--- config.mk ---
export PLATFORM = ihp-sg13g2
export DESIGN_NAME = imem_loader
export DESIGN_NICKNAME = d
export VERILOG_FILES = /design/src/rtl/mips_pkg.sv /design/src/rtl/imem_loader_assembler.sv /design/src/rtl/imem_loader.sv
export SDC_FILE = /design/constraint.sdc
export NUM_CORES = 1
export LEC_CHECK = 0
export BUFFER_PORTS_ARGS = -buffer_cell sg13g2_buf_2
export CELL_PAD_IN_SITES_DETAIL_PLACEMENT = 0
export CELL_PAD_IN_SITES_GLOBAL_PLACEMENT = 1
export CORE_UTILIZATION = 24
export CTS_BUF_LIST = sg13g2_buf_8
export CTS_CLUSTER_DIAMETER = 80
export DETAILED_ROUTE_END_ITERATION = 12
export PLACE_DENSITY_LB_ADDON = 0.1
export SLEW_MARGIN = 20
export SYNTH_ARGS = -nofsm -noshare
export SYNTH_HDL_FRONTEND = slang
export SYNTH_SLANG_ARGS = --single-unit
--- constraint.sdc ---
create_clock -name i_clk_w -period 1.8 [get_ports i_clk_w]
set_input_delay 0.18 -clock i_clk_w [delete_from_list [all_inputs] [get_ports i_clk_w]]
set_output_delay 0.18 -clock i_clk_w [all_outputs]
set_load 0.05 [all_outputs]
--- src/rtl/mips_pkg.sv ---
// Shared MIPS system definitions: IMEM geometry, data widths and the
// loader state encoding used by imem_loader.
package mips_pkg;

    localparam int IMEM_DEPTH     = 64;
    localparam int IMEM_ADDR_W    = 6;
    localparam int BYTE_W         = 8;
    localparam int INSTR_W        = 32;
    localparam int BYTES_PER_WORD = INSTR_W / BYTE_W;

    typedef enum logic [2:0] {
        IDLE,
        COUNT,
        DATA,
        WRITE,
        CHECK,
        DONE,
        ERROR
    } loader_state_e;

endpackage

--- src/rtl/imem_loader_assembler.sv ---
// Byte-to-word assembler for the IMEM loader: collects bytes MSB first,
// tracks the byte position inside the word and keeps a running XOR of
// every accepted byte.
module imem_loader_assembler
    import mips_pkg::*;
(
    input  logic               clk,
    input  logic               rst,
    input  logic               clr,
    input  logic               accept,
    input  logic [BYTE_W-1:0]  data_byte,
    output logic               word_ready,
    output logic [INSTR_W-1:0] word,
    output logic [BYTE_W-1:0]  checksum
);

    localparam int SHIFT_W = INSTR_W - BYTE_W;
    localparam int IDX_W   = $clog2(BYTES_PER_WORD);
    localparam logic [IDX_W-1:0] LAST_IDX = IDX_W'(BYTES_PER_WORD - 1);

    // Only the first three bytes need storage; the fourth is taken
    // straight from the input on the cycle it is accepted.
    logic [SHIFT_W-1:0] shift_q;
    logic [IDX_W-1:0]   idx_q;
    logic [BYTE_W-1:0]  csum_q;

    // Shift in accepted bytes, advance the byte index and fold into the checksum.
    always_ff @(posedge clk) begin
        // NOTE: state registers use non-blocking assignments so every flop
        // samples the pre-edge values regardless of statement order.
        if (rst || clr) begin
            shift_q <= '0;
            idx_q   <= '0;
            csum_q  <= '0;
        end else if (accept) begin
            shift_q <= {shift_q[SHIFT_W-BYTE_W-1:0], data_byte};
            idx_q   <= idx_q + IDX_W'(1);
            csum_q  <= csum_q ^ data_byte;
        end
    end

    assign word_ready = accept && (idx_q == LAST_IDX);
    assign word       = {shift_q, data_byte};
    assign checksum   = csum_q;

endmodule

--- src/rtl/imem_loader.sv ---
// IMEM loader: receives a length-prefixed, checksummed byte image, writes
// it word by word into IMEM and releases the MIPS core from reset only
// once the whole image has been verified.
module imem_loader
    import mips_pkg::*;
#(
    parameter int DEPTH  = IMEM_DEPTH,
    parameter int ADDR_W = IMEM_ADDR_W,
    parameter int WORD_W = INSTR_W
) (
    input  logic              i_clk_w,
    input  logic              i_rst_w,
    input  logic              i_start_w,
    input  logic              i_byte_valid_w,
    input  logic [7:0]        i_byte_w,
    output logic              o_byte_ready_w,
    output logic              o_we_w,
    output logic [ADDR_W-1:0] o_addr_w,
    output logic [WORD_W-1:0] o_wdata_w,
    output logic              o_cpu_rst_w,
    output logic              o_done_w,
    output logic              o_error_w
);

    loader_state_e        state_q;
    logic [ADDR_W-1:0]    last_addr_q;

    logic                 transfer;
    logic                 start_ok;
    logic                 count_bad;
    logic                 asm_accept;
    logic                 asm_word_ready;
    logic [INSTR_W-1:0]   asm_word;
    logic [BYTE_W-1:0]    asm_checksum;

    assign transfer   = i_byte_valid_w && o_byte_ready_w;
    assign start_ok   = i_start_w && (state_q inside {IDLE, DONE, ERROR});
    assign count_bad  = (i_byte_w == 8'd0) || (int'(i_byte_w) > DEPTH);
    assign asm_accept = transfer && (state_q == DATA);

    imem_loader_assembler u_assembler (
        .clk        (i_clk_w),
        .rst        (i_rst_w),
        .clr        (start_ok),
        .accept     (asm_accept),
        .data_byte  (i_byte_w),
        .word_ready (asm_word_ready),
        .word       (asm_word),
        .checksum   (asm_checksum)
    );

    // Loader FSM with registered handshake, IMEM write port and status outputs.
    always_ff @(posedge i_clk_w) begin
        if (i_rst_w) begin
            state_q        <= IDLE;
            last_addr_q    <= '0;
            o_byte_ready_w <= 1'b0;
            o_we_w         <= 1'b0;
            o_addr_w       <= '0;
            o_wdata_w      <= '0;
            o_cpu_rst_w    <= 1'b1;
            o_done_w       <= 1'b0;
            o_error_w      <= 1'b0;
        end else begin
            case (state_q)
                IDLE, DONE, ERROR: begin
                    if (start_ok) begin
                        state_q        <= COUNT;
                        o_byte_ready_w <= 1'b1;
                        o_addr_w       <= '0;
                        o_cpu_rst_w    <= 1'b1;
                        o_done_w       <= 1'b0;
                        o_error_w      <= 1'b0;
                    end
                end
                COUNT: begin
                    if (transfer) begin
                        if (count_bad) begin
                            state_q        <= ERROR;
                            o_byte_ready_w <= 1'b0;
                            o_error_w      <= 1'b1;
                        end else begin
                            // Keep the index of the final word rather than N,
                            // so N == DEPTH still fits in ADDR_W bits.
                            last_addr_q <= ADDR_W'(i_byte_w - 8'd1);
                            state_q     <= DATA;
                        end
                    end
                end
                DATA: begin
                    if (asm_word_ready) begin
                        state_q        <= WRITE;
                        o_byte_ready_w <= 1'b0;
                        o_we_w         <= 1'b1;
                        o_wdata_w      <= WORD_W'(asm_word);
                    end
                end
                WRITE: begin
                    o_we_w         <= 1'b0;
                    o_byte_ready_w <= 1'b1;
                    if (o_addr_w == last_addr_q) begin
                        state_q <= CHECK;
                    end else begin
                        o_addr_w <= o_addr_w + ADDR_W'(1);
                        state_q  <= DATA;
                    end
                end
                CHECK: begin
                    if (transfer) begin
                        o_byte_ready_w <= 1'b0;
                        if (i_byte_w == asm_checksum) begin
                            state_q     <= DONE;
                            o_done_w    <= 1'b1;
                            o_cpu_rst_w <= 1'b0;
                        end else begin
                            state_q   <= ERROR;
                            o_error_w <= 1'b1;
                        end
                    end
                end
                default: begin
                    state_q        <= IDLE;
                    o_byte_ready_w <= 1'b0;
                    o_we_w         <= 1'b0;
                end
            endcase
        end
    end

endmodule

== Word-level counts from Yosys, hierarchy flattened ==
Cells that the tools add are included.

* Flip-flop bits (word level): 86
* Bits in latches: 0
* RAM bits: 0
* ROM bits: 0
* Bits of input ports: 12
* Output and inout bits: 43
* Memories kept: 0

* Add/subtract/negate cells: 3
* $mul: 0
* Div/mod/pow operators: 0
* Magnitude comparators: 1
* Equality and inequality tests: 17
* Shifts and indexed selects: 0
* Muxes and demuxes: 31
* Bitwise operators: 3
* Reductions and logical operators: 22

{| class="wikitable"
|+ Operators with widths
! operator !! count
|-
| $mux 3 || 6
|-
| $mux 1 || 15
|-
| $pmux 3 s5 || 1
|-
| $ne 2x2->1 const B || 7
|-
| $mux 6 || 2
|-
| $pmux 6 s2 || 1
|-
| $eq 3x3->1 const B || 3
|-
| $eq 8x8->1 || 1
|-
| $gt 8x7->1 const B || 1
|-
| $logic_not 8->1 || 1
|-
| $reduce_and 4->1 || 2
|-
| $xor 8x8->8 || 1
|-
| $add 6x1->6 const B || 1
|-
| $eq 3x2->1 const B || 2
|-
| $eq 6x6->1 || 1
|-
| $pmux 1 s2 || 3
|-
| $reduce_and 3->1 || 2
|-
| $reduce_and 6->1 || 1
|-
| $reduce_bool 3->1 || 2
|-
| $sub 6x1->6 const B || 1
|-
| $pmux 1 s5 || 1
|-
| $reduce_and 5->1 || 1
|-
| $reduce_or 5->1 || 1
|-
| $logic_and 1x1->1 || 4
|-
| other kinds (12) || 16
|}

== Depth between registers and ports, before layout ==
Gate-level depths: netlist of run 1.

* Word-level depth: 5
* Gate-level depth with buffers: 8
* Gate-level depth less buffers: 5

== Hierarchy ==
From an unflattened synthesis of run 1, not the netlist that was laid out.

* Cell total of the unflattened synthesis: 471
* Area total of the unflattened synthesis: 7936.1 µm²

{| class="wikitable"
|+ By module, submodules not included
! module !! times used !! cells an instance !! area each (µm²) !! seq. area each (µm²)
|-
| imem_loader || 1 || 323 || 5107.5 || 2547.4
|-
| imem_loader_assembler || 1 || 148 || 2828.6 || 1665.6
|}

== Worst setup path after synthesis of run 1 ==
Ideal clock, no wire load.

* Kind: reg2reg
* From: register o_byte_ready_w
* To: register o_wdata_w[2]
* Library setup time: 0.127 ns
* Arrival: 1.198 ns
* Required time: 1.673 ns
* Slack: 0.475 ns
* Cell stages (with the launch flop): 9
* Path buffers: 3
* Cell sequence: dfrbpq_1 > nand3b_1 > buf_1 > nor2_2 > and3_1 > buf_1 > buf_2 > nand2_1 > a21oi_1

* Longest elaborated chain between the ends: 4

{| class="wikitable"
|+ RTL lines
! element !! line !! source
|-
| start, declared || imem_loader.sv:16 || <nowiki>output logic o_byte_ready_w,</nowiki>
|-
| start signal, assigned || imem_loader.sv:57 || <nowiki>o_byte_ready_w <= 1'b0;</nowiki>
|-
| start signal, assigned || imem_loader.sv:69 || <nowiki>o_byte_ready_w <= 1'b1;</nowiki>
|-
| start signal, assigned || imem_loader.sv:80 || <nowiki>o_byte_ready_w <= 1'b0;</nowiki>
|-
| $logic_and 1x1->1 || imem_loader.sv:36 || <nowiki>assign transfer = i_byte_valid_w && o_byte_ready_w;</nowiki>
|-
| $logic_and 1x1->1 || imem_loader.sv:39 || <nowiki>assign asm_accept = transfer && (state_q == DATA);</nowiki>
|-
| $logic_and 1x1->1 || imem_loader_assembler.sv:42 || <nowiki>assign word_ready = accept && (idx_q == LAST_IDX);</nowiki>
|-
| $reduce_and 2->1 (no source line) || - ||
|-
| end signal, assigned || imem_loader.sv:95 || <nowiki>o_wdata_w <= WORD_W'(asm_word);</nowiki>
|-
| end, declared || imem_loader.sv:19 || <nowiki>output logic [WORD_W-1:0] o_wdata_w,</nowiki>
|}

No other way between the ends.
A chain may end at the register's enable or synchronous reset.

== Final worst setup path of run 1 ==
* From: register state_q[1]
* To: register state_q[1]

* Longest elaborated chain between the ends: 5
* Elaborated cells between the ends (all ways): 18
* Those cells by class: eq/ne: 10; mux: 1; reduce/logical: 7

{| class="wikitable"
|+ RTL lines
! element !! line !! source
|-
| start, declared || imem_loader.sv:25 || <nowiki>loader_state_e state_q;</nowiki>
|-
| start signal, assigned || imem_loader.sv:55 || <nowiki>state_q <= IDLE;</nowiki>
|-
| start signal, assigned || imem_loader.sv:68 || <nowiki>state_q <= COUNT;</nowiki>
|-
| start signal, assigned || imem_loader.sv:79 || <nowiki>state_q <= ERROR;</nowiki>
|-
| $eq 3x3->1, or another cell as far along || imem_loader.sv:37, imem_loader.sv:65 ||
|-
| $reduce_bool 3->1 or $logic_and 1x1->1 (tied branches) || imem_loader.sv:37, imem_loader.sv:39 ||
|-
| $logic_and 1x1->1 (on tied branches) || imem_loader.sv:37, imem_loader_assembler.sv:42 ||
|-
| $ne 2x1->1 (no source line) or $ne 2x2->1 (tied branches) || - ||
|-
| $reduce_and 4->1 (no source line) || - ||
|}

Several ways; a longest one is shown, not always the timed one.

==> summary.txt, run 1 <==
Status
  – Status: finished, violations left
  – Failing checks: max-fanout violations

Floorplanning
  – Die X: approximately 210 um
  – Starting density of the core: 0.245
  – I/O pin count: 55
  – Tap cell count: 0
  – Placeable Area: 0.0308 mm^2
  – Die area: 0.0451 mm^2
  – Row cnt: 46
  – Die Ht: 212 um

Clock tree
  – PostCTS Resize Cnt: 0
  – CTS Root Cell: buf_8
  – Clock Sinks: 86
  – H-tree depth: 4
  – Post-CTS setup buffers: 0
  – CTS tree: built
  – CTS Hold Buffers Added: 0
  – Clock slew at reported path FFs: 0.03 ns
  – Clock Path Buffers: 2
  – Worst-skew pair later-pin latency: 0.24 ns
  – TritonCTS buffer count: 17

Synthesis
  – Post-Synthesis Cells: about 460
  – Seq/Total Area, Yosys: 0.558
  – Mean Syn Cell Area: between 15 and 20 um^2
  – Synth warn: 1
  – Mapped Area: roughly 0.0076 mm^2
  – Synth top area share: 0.558
  – Netlist cell types: 33
  – Synth area leader: dfrbpq_1
  – Synth top area cells: dfrbpq_1 (56%), nand2_1 (12%), a21oi_1 (8.6%)
  – Top_reg_cell synth: dfrbpq_1
  – Flop and latch count out of synthesis: 86

Global route
  – Antenna violations before repair: 0
  – Largest net degree at the start of global routing: 17
  – Gr usage total: 0.0478
  – Grt ovf: 0
  – First-pass GRT wire length: between 20 and 25 mm
  – Vias in the first global route: 3,591

Drt
  – Post-DRT Antenna Nets: 0
  – Vias/cell: 5.27
  – DRT Pass-1 Iters: 4
  – Initial DRC Count: 100
  – DR WL/cell: approximately 25 um
  – Drt drc: 0
  – Vias: 3,326
  – Total detailed-routing wirelength: 15.7 mm

Timing
  – Max-fanout violation count: 1
  – Pins Over Slew Limit: 0
  – Worst-Margin Slew: slightly above 0.3 ns
  – FMAX: 0.665 GHz
  – RSZ-0062 raised after global routing: false
  – Setup Skew: 0.00799 ns
  – Setup TNS: 0 ns
  – Final Cycle Share: 0.835
  – Post-route minimum period: 1.50 ns
  – Final setup viols: 0
  – Final Hold Fails: 0
  – Worst slew margin: 0.876
  – Final worst slack: 0.297 ns

Setup path
  – Crit-path most repeated cell: nor2_1
  – Element type at the critical path start: flop
  – Data required, critical path: 1.89 ns
  – Crit-path cells: buf_1 -> nor2_1 -> nor2_1 -> or4_1 -> a21o_1 -> a221oi_1
  – Crit-path slowest cell: or4_1
  – CP max stage delay: a little over 0.3 ns
  – Worst setup EP type: flop
  – Critical path fanouts, max: 8
  – Worst Path Arrival: ~1.6 ns
  – Crit Path Category: flop to flop

Layout
  – Area added between synthesis and finish: 21.4%
  – Layout cell share with drive strength beyond 1: 0.136
  – Most frequent cells in the layout: nand2_1 (124), dfrbpq_1 (86), tiehi (86)
  – Commonest non-fill, non-tap cell in the layout: nand2_1
  – Fin nets: 635
  – Ant. Diodes: 0

Placement
  – IO buf count: 54
  – DP Wirelength: 12.1 mm
  – Routability Congestion: 0.497
  – Worst slack at placement: 0.275 ns

Flow run
  – Max_cap viols: 0

Power and ir drop
  – P_leak: 1370 nW
  – Pwr/cell area: 502 mW/mm^2
  – VDD IR-drop max: 8.99 mV

Hold path
  – HP Class: input pin to flop
==> cells in the mapped netlist, types with 5 or more instances <==
cell type and n:
nand2_1 124, o21ai_1 10, nor2b_1 5, xnor2_1 11, a21oi_1 72, xor2_1 19
nor2_1 22, buf_2 7, or3_1 5, dfrbpq_1 86, nand2b_1 8, inv_1 8
nand4_1 5, buf_1 21, or2_1 5, nand3_1 15
==> worst paths after layout <==
kind | slack (ns) | cells past startpoint | start | endpoint
worst max-delay path | 0.30 | 6 | state_q[1]$_SDFFE_PP0P_ | state_q[1]$_SDFFE_PP0P_
worst max register to register | 0.30 | 6 | state_q[1]$_SDFFE_PP0P_ | state_q[1]$_SDFFE_PP0P_
worst min register to register | 0.29 | 2 | o_wdata_w[26]$_SDFFE_PP0P_ | o_wdata_w[26]$_SDFFE_PP0P_
worst min-delay path | 0.17 | 3 | i_byte_w[3] | o_wdata_w[3]$_SDFFE_PP0P_
==> layer usage <==
metal	up-vias	global-route usage	wire, um
Metal5	-	0	0
Metal4	0	0	19
Metal3	10	0.0866	7680
Metal2	1474	0.106	7970
Metal1	1842	-	-
==> sequential cells by signal, summed over array words and instances, names as in the netlist <==
signal / flops
last_addr_q: 6
o_addr_w: 6
o_byte_ready_w: 1
o_cpu_rst_w: 1
o_done_w: 1
o_error_w: 1
o_wdata_w: 32
o_we_w: 1
state_q: 3
u_assembler.checksum: 8
u_assembler.idx_q: 2
u_assembler.shift_q: 24
==> cell families after synthesis <==
kind of cell	Yosys count	synth area share
AOI/OAI and AO/OA	90	0.113
other	1	0.000961
DFF	86	0.558
xor gates and xnor gates	30	0.0576
buffers and inverters	38	0.0394
and+or+nand+nor	212	0.232
==> report_power, final <==
group | total, mW | switching (mW) | internal [mW]
registers | 2.72 | 0.0511 | 2.67
clock network | 1.24 | 0.536 | 0.705
logic | 0.644 | 0.410 | 0.234
total | 4.61 | 0.997 | 3.61
==> worst max-delay path, delay by kind of cell (launching register included) <==
| kind | cells | cell delay, ns |
|---|---|---|
| compound gates | 2 | 0.28 |
| buf+inv | 1 | 0.15 |
| flops | 1 | 0.24 |
| simple gates | 3 | 0.70 |
==> per-stage QoR <==
stage | instances | utilization | hold WS (ns) | power [mW] | cell area (um^2)
final | 631 | 0.298 | 0.167 | 4.61 | 9170
after global routing | 631 | 0.298 | 0.168 | 4.81 | 9170
after CTS | 631 | 0.298 | 0.149 | 4.66 | 9170
after detailed placement | 604 | 0.283 | 0.290 | 3.39 | 8710
after global placement | 604 | 0.283 | 0.286 | 3.39 | 8710
after floorplan | 542 | - | 0.273 | 3.19 | 8170
==> area by class of cell <==
type | count | area [um^2]
sequential | 86 | 4210
inverter | 8 | 43.5
clock buffer | 17 | 401
tie | 86 | 624
multi-input combinational | 332 | 3040
clock inverter | 10 | 54.4
fill | 2141 | 21600
timing repair buffer | 92 | 797
Power figures use the tool's default switching activity.
==> run 2: changes to the inputs <==
==> constraint.sdc (replaced) <==
create_clock -name i_clk_w -period 1.3 [get_ports i_clk_w]
set_input_delay 0.13 -clock i_clk_w [delete_from_list [all_inputs] [get_ports i_clk_w]]
set_output_delay 0.13 -clock i_clk_w [all_outputs]
set_load 0.05 [all_outputs]
==> run 2 against run 1 <==
Worst setup slack got worse by 0.18 ns. Sequential power up 38%. Combinational power grew 63%. Design area rose by 3.9%. Worst hold slack worse by 0.060 ns. First-iteration DRC count increased by 1.0%. Critical path depth stayed put. Via count grew 2.9%. The flow still finishes with violations (max-fanout violations). Core utilization up 1.2 points.
==> summary.txt, run 2 (synthesis results as in run 1) <==
Status
  – Status: finished, violations left
  – Failing checks: max-fanout violations

Drt
  – Vias: 3,424 (+2.9%)
  – Metal2 wire length: 8.47 mm (+6.4%)
  – Highest routed layer: Metal4
  – Drt drc: 0 (unchanged)
  – Vias/cell: 5.10 (-3.2%)
  – DR WL/cell: 24.4 um (-1.9%)
  – Initial DRC Count: 101 (+1.0%)
  – Post-DRT Antenna Nets: 0 (unchanged)
  – Total detailed-routing wirelength: 16.3 mm (+4.3%)
  – Routed length on Metal4: 64 um (+240%)
  – Wire length on Metal3: 7.81 mm (+1.7%)
  – DRT Pass-1 Iters: 4 (unchanged)

Timing
  – Hold_ws: 0.108 ns (-0.0597 ns)
  – Post-route minimum period: 1.18 ns (-0.319 ns)
  – Setup Skew: 0.00474 ns (-0.00325 ns)
  – FMAX: 0.844 GHz (+27%)
  – Pins Over Slew Limit: 0 (unchanged)
  – Worst-Margin Slew: 0.309 ns (-0.00307 ns)
  – Final Hold Fails: 0 (unchanged)
  – Worst slew margin: 0.877 (+0.00122)
  – Final worst slack: 0.115 ns (-0.181 ns)
  – Max-fanout violation count: 1 (unchanged)
  – Final Cycle Share: 0.911 (+0.0759)
  – Final setup viols: 0 (unchanged)

Setup path
  – Crit-path cells: nand2b_1 -> nor3_1 -> nand4_1 -> buf_1 -> nor2b_1 -> nor3_2
  – Element type at the critical path start: flop
  – R2R depth: 6 (unchanged)
  – Crit Path Category: flop to flop
  – Worst Path Arrival: 1.29 ns (-0.30 ns)
  – Data required, critical path: 1.41 ns (-0.48 ns)
  – Worst setup EP type: flop
  – Critical path fanouts, max: 8 (unchanged)
  – Crit-path slowest cell: dfrbpq_2
  – CP max stage delay: 0.21 ns (-0.10 ns)

Clock tree
  – Clock Path Buffers: 2 (unchanged)
  – TritonCTS buffer count: 17 (unchanged)
  – Clock Sinks: 86 (unchanged)
  – Worst-skew pair later-pin latency: 0.24 ns (about the same)
  – CTS Hold Buffers Added: 0 (unchanged)
  – CTS tree: built
  – Clock slew at reported path FFs: 0.03 ns (about the same)
  – CTS Root Cell: buf_8
  – H-tree depth: 4 (unchanged)

Power and ir drop
  – VDD IR-drop max: 10.6 mV (+18%)
  – Design Power: 6.54 mW (+42%)
  – Int Power: 5.11 mW (+42%)
  – Seq pwr share: 0.573 (-0.017)
  – Switching power total: 1.43 mW (+43%)
  – Clock power frac: 0.267 (-0.003)
  – Switching Fraction: 0.218 (+0.00181)
  – Combinational Power Share: 0.160 (+0.020)
  – P_leak: 1350 nW (-1.2%)
  – Pwr/cell area: 686 mW/mm^2 (+37%)

Global route
  – Grt ovf: 0 (unchanged)
  – First-pass GRT wire length: 25.3 mm (+6.0%)
  – Largest net degree at the start of global routing: 17 (unchanged)
  – Gr usage total: 0.0507 (+0.00287)
  – Vias in the first global route: 3,814 (+6.2%)
  – Antenna violations before repair: 0 (unchanged)

Floorplanning
  – Die Ht: 212 um (unchanged)
  – Die X: 212 um (unchanged)
  – I/O pin count: 55 (unchanged)
  – Die area: 0.0451 mm^2 (unchanged)
  – Tap cell count: 0 (unchanged)
  – Placeable Area: 0.0308 mm^2 (unchanged)
  – Row cnt: 46 (unchanged)
  – Starting density of the core: 0.245 (unchanged)

Layout
  – Fin util: 0.309 (+0.0117)
  – Largest register FFs: 32 (unchanged)
  – Ant. Diodes: 0 (unchanged)
  – Top reg by flops: o_wdata_w
  – Layout cell share with drive strength beyond 1: 0.151 (+0.0142)
  – Commonest non-fill, non-tap cell in the layout: nand2_1
  – Area added between synthesis and finish: 26.1%
  – Fin nets: 670 (+5.5%)
  – Most frequent cells in the layout: nand2_1 (124), tiehi (86), dfrbpq_1 (84)

Placement
  – DP Wirelength: 13.0 mm (+7.0%)
  – Worst slack at placement: 0.0140 ns (-0.261 ns)
  – Routability Congestion: 0.507 (+2.0%)
  – IO buf count: 54 (unchanged)

Hold path
  – Hold path depth: 3 (unchanged)
  – HP Class: input pin to flop

Flow run
  – Max_cap viols: 0 (unchanged)
-- run 2: cell count changes in the layout (fill, tap and decap cells not counted) --
cell,previous run,this run
buf_4,3,7
buf_1,30,52
inv_1,18,23
buf_8,17,19
dfrbpq_1,86,84
buf_2,59,66
dfrbpq_2,0,2
-- run 2: worst paths after layout --
check                                                     startpoint  slack, ns                                    to
worst max-delay path                         state_q[1]$_SDFFE_PP0P_       0.12           last_addr_q[4]$_SDFFE_PP0P_
worst min-delay path                                     i_byte_w[2]       0.11             o_wdata_w[2]$_SDFFE_PP0P_
worst max register to register               state_q[1]$_SDFFE_PP0P_       0.12           last_addr_q[4]$_SDFFE_PP0P_
worst min register to register  u_assembler.shift_q[17]$_SDFFE_PP0P_       0.29  u_assembler.shift_q[17]$_SDFFE_PP0P_
-- run 2: through the flow --
stage               setup TNS, ns  cell area (um^2)  cells
finish                          0              9530    671
CTS                             0              9490    668
global placement                0              9010    636
floorplan                       0              8170    542
detailed placement              0              9010    636
global route             -0.00817              9530    671
-- run 2: area by class of cell --
cell class	count	area, um^2
inverter	8	43.5
clock buffer	17	401
multi-input combinational	332	3040
tie	86	624
timing repair buffer	127	1120
sequential	86	4220
fill	2121	21300
clock inverter	15	81.6
-- run 2: repair_timing --
action,CTS,global route
setup buffers,0,3
setup endpoints to repair,0,34
endpoints found under the hold margin,0,0
resized for setup,0,4
-- run 2: layer usage --
metal	vias up	global-route usage
Metal5	-	0
Metal3	15	0.0892
Metal1	1909	-
Metal4	0	0
Metal2	1500	0.116
-- run 2: critical path: cells and delay by family (launching register included) --
family	cells	cell delay, ns
buffers and inverters	1	0.16
flip-flops	1	0.21
AND/OR/NAND/NOR	5	0.69
-- run 2: power by group through the flow --
stage	Clock (mW)	Combinational (mW)	Sequential [mW]
2_1_floorplan	0	0.611	3.81
3_3_place_gp	0	1.02	3.78
3_5_place_dp	0	1.01	3.78
4_1_cts	1.82	1.01	3.74
5_1_grt	1.93	1.17	3.75
6_report	1.74	1.05	3.75
==> run 3: changes to the inputs <==
==> constraint.sdc (replaced) <==
create_clock -name i_clk_w -period 1.42 [get_ports i_clk_w]
set_input_delay 0.142 -clock i_clk_w [delete_from_list [all_inputs] [get_ports i_clk_w]]
set_output_delay 0.142 -clock i_clk_w [all_outputs]
set_load 0.05 [all_outputs]
==> run 3 against run 2 <==
The flow still finishes with violations (max-fanout violations). Maximum frequency is 7.8% lower. Non-clock buffer count is 17 lower. Flip-flop and latch count stayed put. Clock-buffer cell count stayed put. Worst hold slack better by 0.0062 ns. Clock power is 9.8% lower. Largest power group unchanged.
==> summary.txt, run 3 (synthesis results as in run 1) <==
Layout
  – Commonest non-fill, non-tap cell in the layout: nand2_1
  – Top reg by flops: o_wdata_w
  – Most frequent cells in the layout: nand2_1 (123), dfrbpq_1 (86), tiehi (86)
  – Fillers: 2,145 (+1.1%)
  – Area added between synthesis and finish: 23.7%
  – Fin area: 0.00935 mm^2 (-1.9%)
  – Fin nets: 653 (-2.5%)
  – Ant. Diodes: 0 (unchanged)
  – Layout Cells excl Fill: 649 (-3.3%)
  – Largest register FFs: 32 (unchanged)
  – Layout cell share with drive strength beyond 1: 0.142 (-0.00877)
  – Fin util: 0.303 (-0.00595)

Setup path
  – Element type at the critical path start: flop
  – R2r endpoint: o_addr_w[5]$_SDFFE_PP0P_
  – CP max stage delay: 0.23 ns (+0.02 ns)
  – Critical path fanouts, max: 7 (-1)
  – R2R depth: 7 (+1)
  – Crit-path slowest cell: dfrbpq_1
  – Worst Path Arrival: 1.39 ns (+0.10 ns)
  – RR Startpoint: state_q[0]$_SDFFE_PP0P_
  – FF-to-FF setup slack: 0.13 ns (+0.02 ns)
  – Worst setup EP type: flop
  – Data required, critical path: 1.53 ns (+0.12 ns)
  – Crit-path cells: buf_1 -> nand2_1 -> nor2_1 -> o21ai_1 -> buf_2 -> or3_1 -> a21oi_1
  – Crit Path Category: flop to flop

Placement
  – Post-place instance area: 0.00889 mm^2 (-1.3%)
  – Routability Congestion: 0.497 (-1.8%)
  – DP Wirelength: 12.6 mm (-2.8%)
  – Inst Count DP: 622 (-2.2%)
  – Worst slack at placement: 0.0357 ns (+0.0217 ns)
  – IO buf count: 54 (unchanged)

Hold path
  – HP Start: i_rst_w
  – Worst hold endpoint: state_q[0]$_SDFFE_PP0P_
  – HP Class: input pin to flop
  – Hold path depth: 2 (-1)

Power and ir drop
  – Switching Fraction: 0.216 (-0.00209)
  – Pwr/cell area: 631 mW/mm^2 (-8.0%)
  – P_leak: 1360 nW (+0.49%)
  – Int Power: 4.62 mW (-9.5%)
  – Seq pwr share: 0.583 (+0.010)
  – Switching power total: 1.28 mW (-11%)
  – Combinational Power Share: 0.151 (-0.009)
  – Clock power frac: 0.266 (about the same)
  – Design Power: 5.90 mW (-9.7%)
  – VDD IR-drop max: 10.7 mV (+0.47%)

Global route
  – Vias in the first global route: 3,735 (-2.1%)
  – First-pass GRT wire length: 25.0 mm (-1.4%)
  – Grt ovf: 0 (unchanged)
  – Antenna violations before repair: 0 (unchanged)
  – Largest net degree at the start of global routing: 17 (unchanged)
  – Gr usage total: 0.0502 (-0.000452)

Drt
  – Vias: 3,345 (-2.3%)
  – Initial DRC Count: 111 (+9.9%)
  – Total detailed-routing wirelength: 16.1 mm (-1.2%)
  – Vias/cell: 5.15 (+1.0%)
  – Drt drc: 0 (unchanged)
  – Wire length on Metal3: 7.88 mm (+0.93%)
  – Routed length on Metal4: 62 um (-3.1%)
  – Metal2 wire length: 8.20 mm (-3.2%)
  – DRT Pass-1 Iters: 4 (unchanged)
  – Post-DRT Antenna Nets: 0 (unchanged)
  – DR WL/cell: 24.9 um (+2.1%)

Clock tree
  – Clock slew at reported path FFs: 0.03 ns (about the same)
  – TritonCTS buffer count: 17 (unchanged)
  – CTS Root Cell: buf_8
  – CTS tree: built
  – Clock Path Buffers: 2 (unchanged)
  – Worst-skew pair later-pin latency: 0.24 ns (about the same)
  – H-tree depth: 4 (unchanged)
  – Post-CTS setup buffers: 0 (unchanged)
  – Clock Sinks: 86 (unchanged)

Timing
  – Pins Over Slew Limit: 0 (unchanged)
  – Final setup viols: 0 (unchanged)
  – Worst-Margin Slew: 0.313 ns (+0.00398 ns)
  – Post-route minimum period: 1.29 ns (+0.101 ns)
  – Final Hold Fails: 0 (unchanged)
  – Max-fanout violation count: 1 (unchanged)
  – Final Cycle Share: 0.905 (-0.00619)
  – Setup TNS: 0 ns (unchanged)
  – FMAX: 0.778 GHz (-7.8%)
  – Final worst slack: 0.135 ns (+0.0194 ns)
  – Setup Skew: 0.00470 ns (-0.0000388 ns)
  – Worst slew margin: 0.875 (-0.00159)
  – RSZ-0062 raised after global routing: false
  – Hold_ws: 0.114 ns (+0.00625 ns)

Status
  – Failing checks: max-fanout violations
  – Status: finished, violations left

Floorplanning
  – Die Ht: 212 um (unchanged)
  – Tap cell count: 0 (unchanged)
  – Die area: 0.0451 mm^2 (unchanged)
  – I/O pin count: 55 (unchanged)
  – Placeable Area: 0.0308 mm^2 (unchanged)
  – Row cnt: 46 (unchanged)
  – Die X: 212 um (unchanged)
  – Starting density of the core: 0.245 (unchanged)

Flow run
  – Max_cap viols: 0 (unchanged)
[run 3: cell types whose count changed in the layout (fill, tap and decap cells not counted)]
cell | before | now
buf_1 | 52 | 43
dfrbpq_1 | 84 | 86
buf_8 | 19 | 20
buf_4 | 7 | 1
inv_1 | 23 | 18
buf_2 | 66 | 63
nand2_1 | 124 | 123
dfrbpq_2 | 2 | 0
nand2_2 | 0 | 1
[run 3: worst max-delay path by stage]
stage	from	to	slack, ns
after global placement	i_byte_w[0]	o_byte_ready_w$_SDFFE_PP0P_	0.10
after floorplan	o_byte_ready_w$_SDFFE_PP0P_	o_wdata_w[2]$_SDFFE_PP0P_	0.1
after CTS	state_q[1]$_SDFFE_PP0P_	u_assembler.shift_q[9]$_SDFFE_PP0P_	0.08
after detailed placement	i_byte_w[0]	last_addr_q[4]$_SDFFE_PP0P_	0.04
final	state_q[0]$_SDFFE_PP0P_	o_addr_w[5]$_SDFFE_PP0P_	0.13
after global routing	state_q[0]$_SDFFE_PP0P_	o_addr_w[5]$_SDFFE_PP0P_	0.006
[run 3: worst max-delay path, delay by kind of cell (launching register included)]
kind,cells,cell delay (ns)
AOI/OAI and AO/OA,2,0.25
and+or+nand+nor,3,0.35
buffers and inverters,2,0.32
DFF,1,0.23
[run 3: power groups by stage]
stage / logic (mW) / clock network (mW) / registers (mW)
after CTS: 0.900 / 1.65 / 3.44
final: 0.892 / 1.57 / 3.44
after floorplan: 0.560 / 0 / 3.48
after detailed placement: 0.894 / 0 / 3.47
after global placement: 0.895 / 0 / 3.47
after global routing: 1.00 / 1.74 / 3.45
[run 3: area by class of cell]
cell class,count,area [um^2],area share
Timing Repair Buffer,110,969,0.104
Inverter,8,43.5,0.00466
Clock inverter,10,54.4,0.00582
Tie cell,86,624,0.0668
Multi-Input combinational cell,332,3040,0.325
Sequential cell,86,4210,0.451
Clock buffer,17,401,0.0429
[run 3: repair_timing]
| item | CTS | global route |
|---|---|---|
| endpoints found under the setup margin | 0 | 21 |
| resized for setup | 0 | 1 |
| hold buffers | 0 | 0 |
[run 3: per-layer routing]
| metal | vias up | global-route usage | share of wire |
|---|---|---|---|
| Metal1 | 1875 | - | - |
| Metal5 | - | 0 | 0 |
| Metal3 | 15 | 0.0912 | 0.49 |
| Metal4 | 0 | 0 | 0.0038 |
| Metal2 | 1455 | 0.111 | 0.51 |
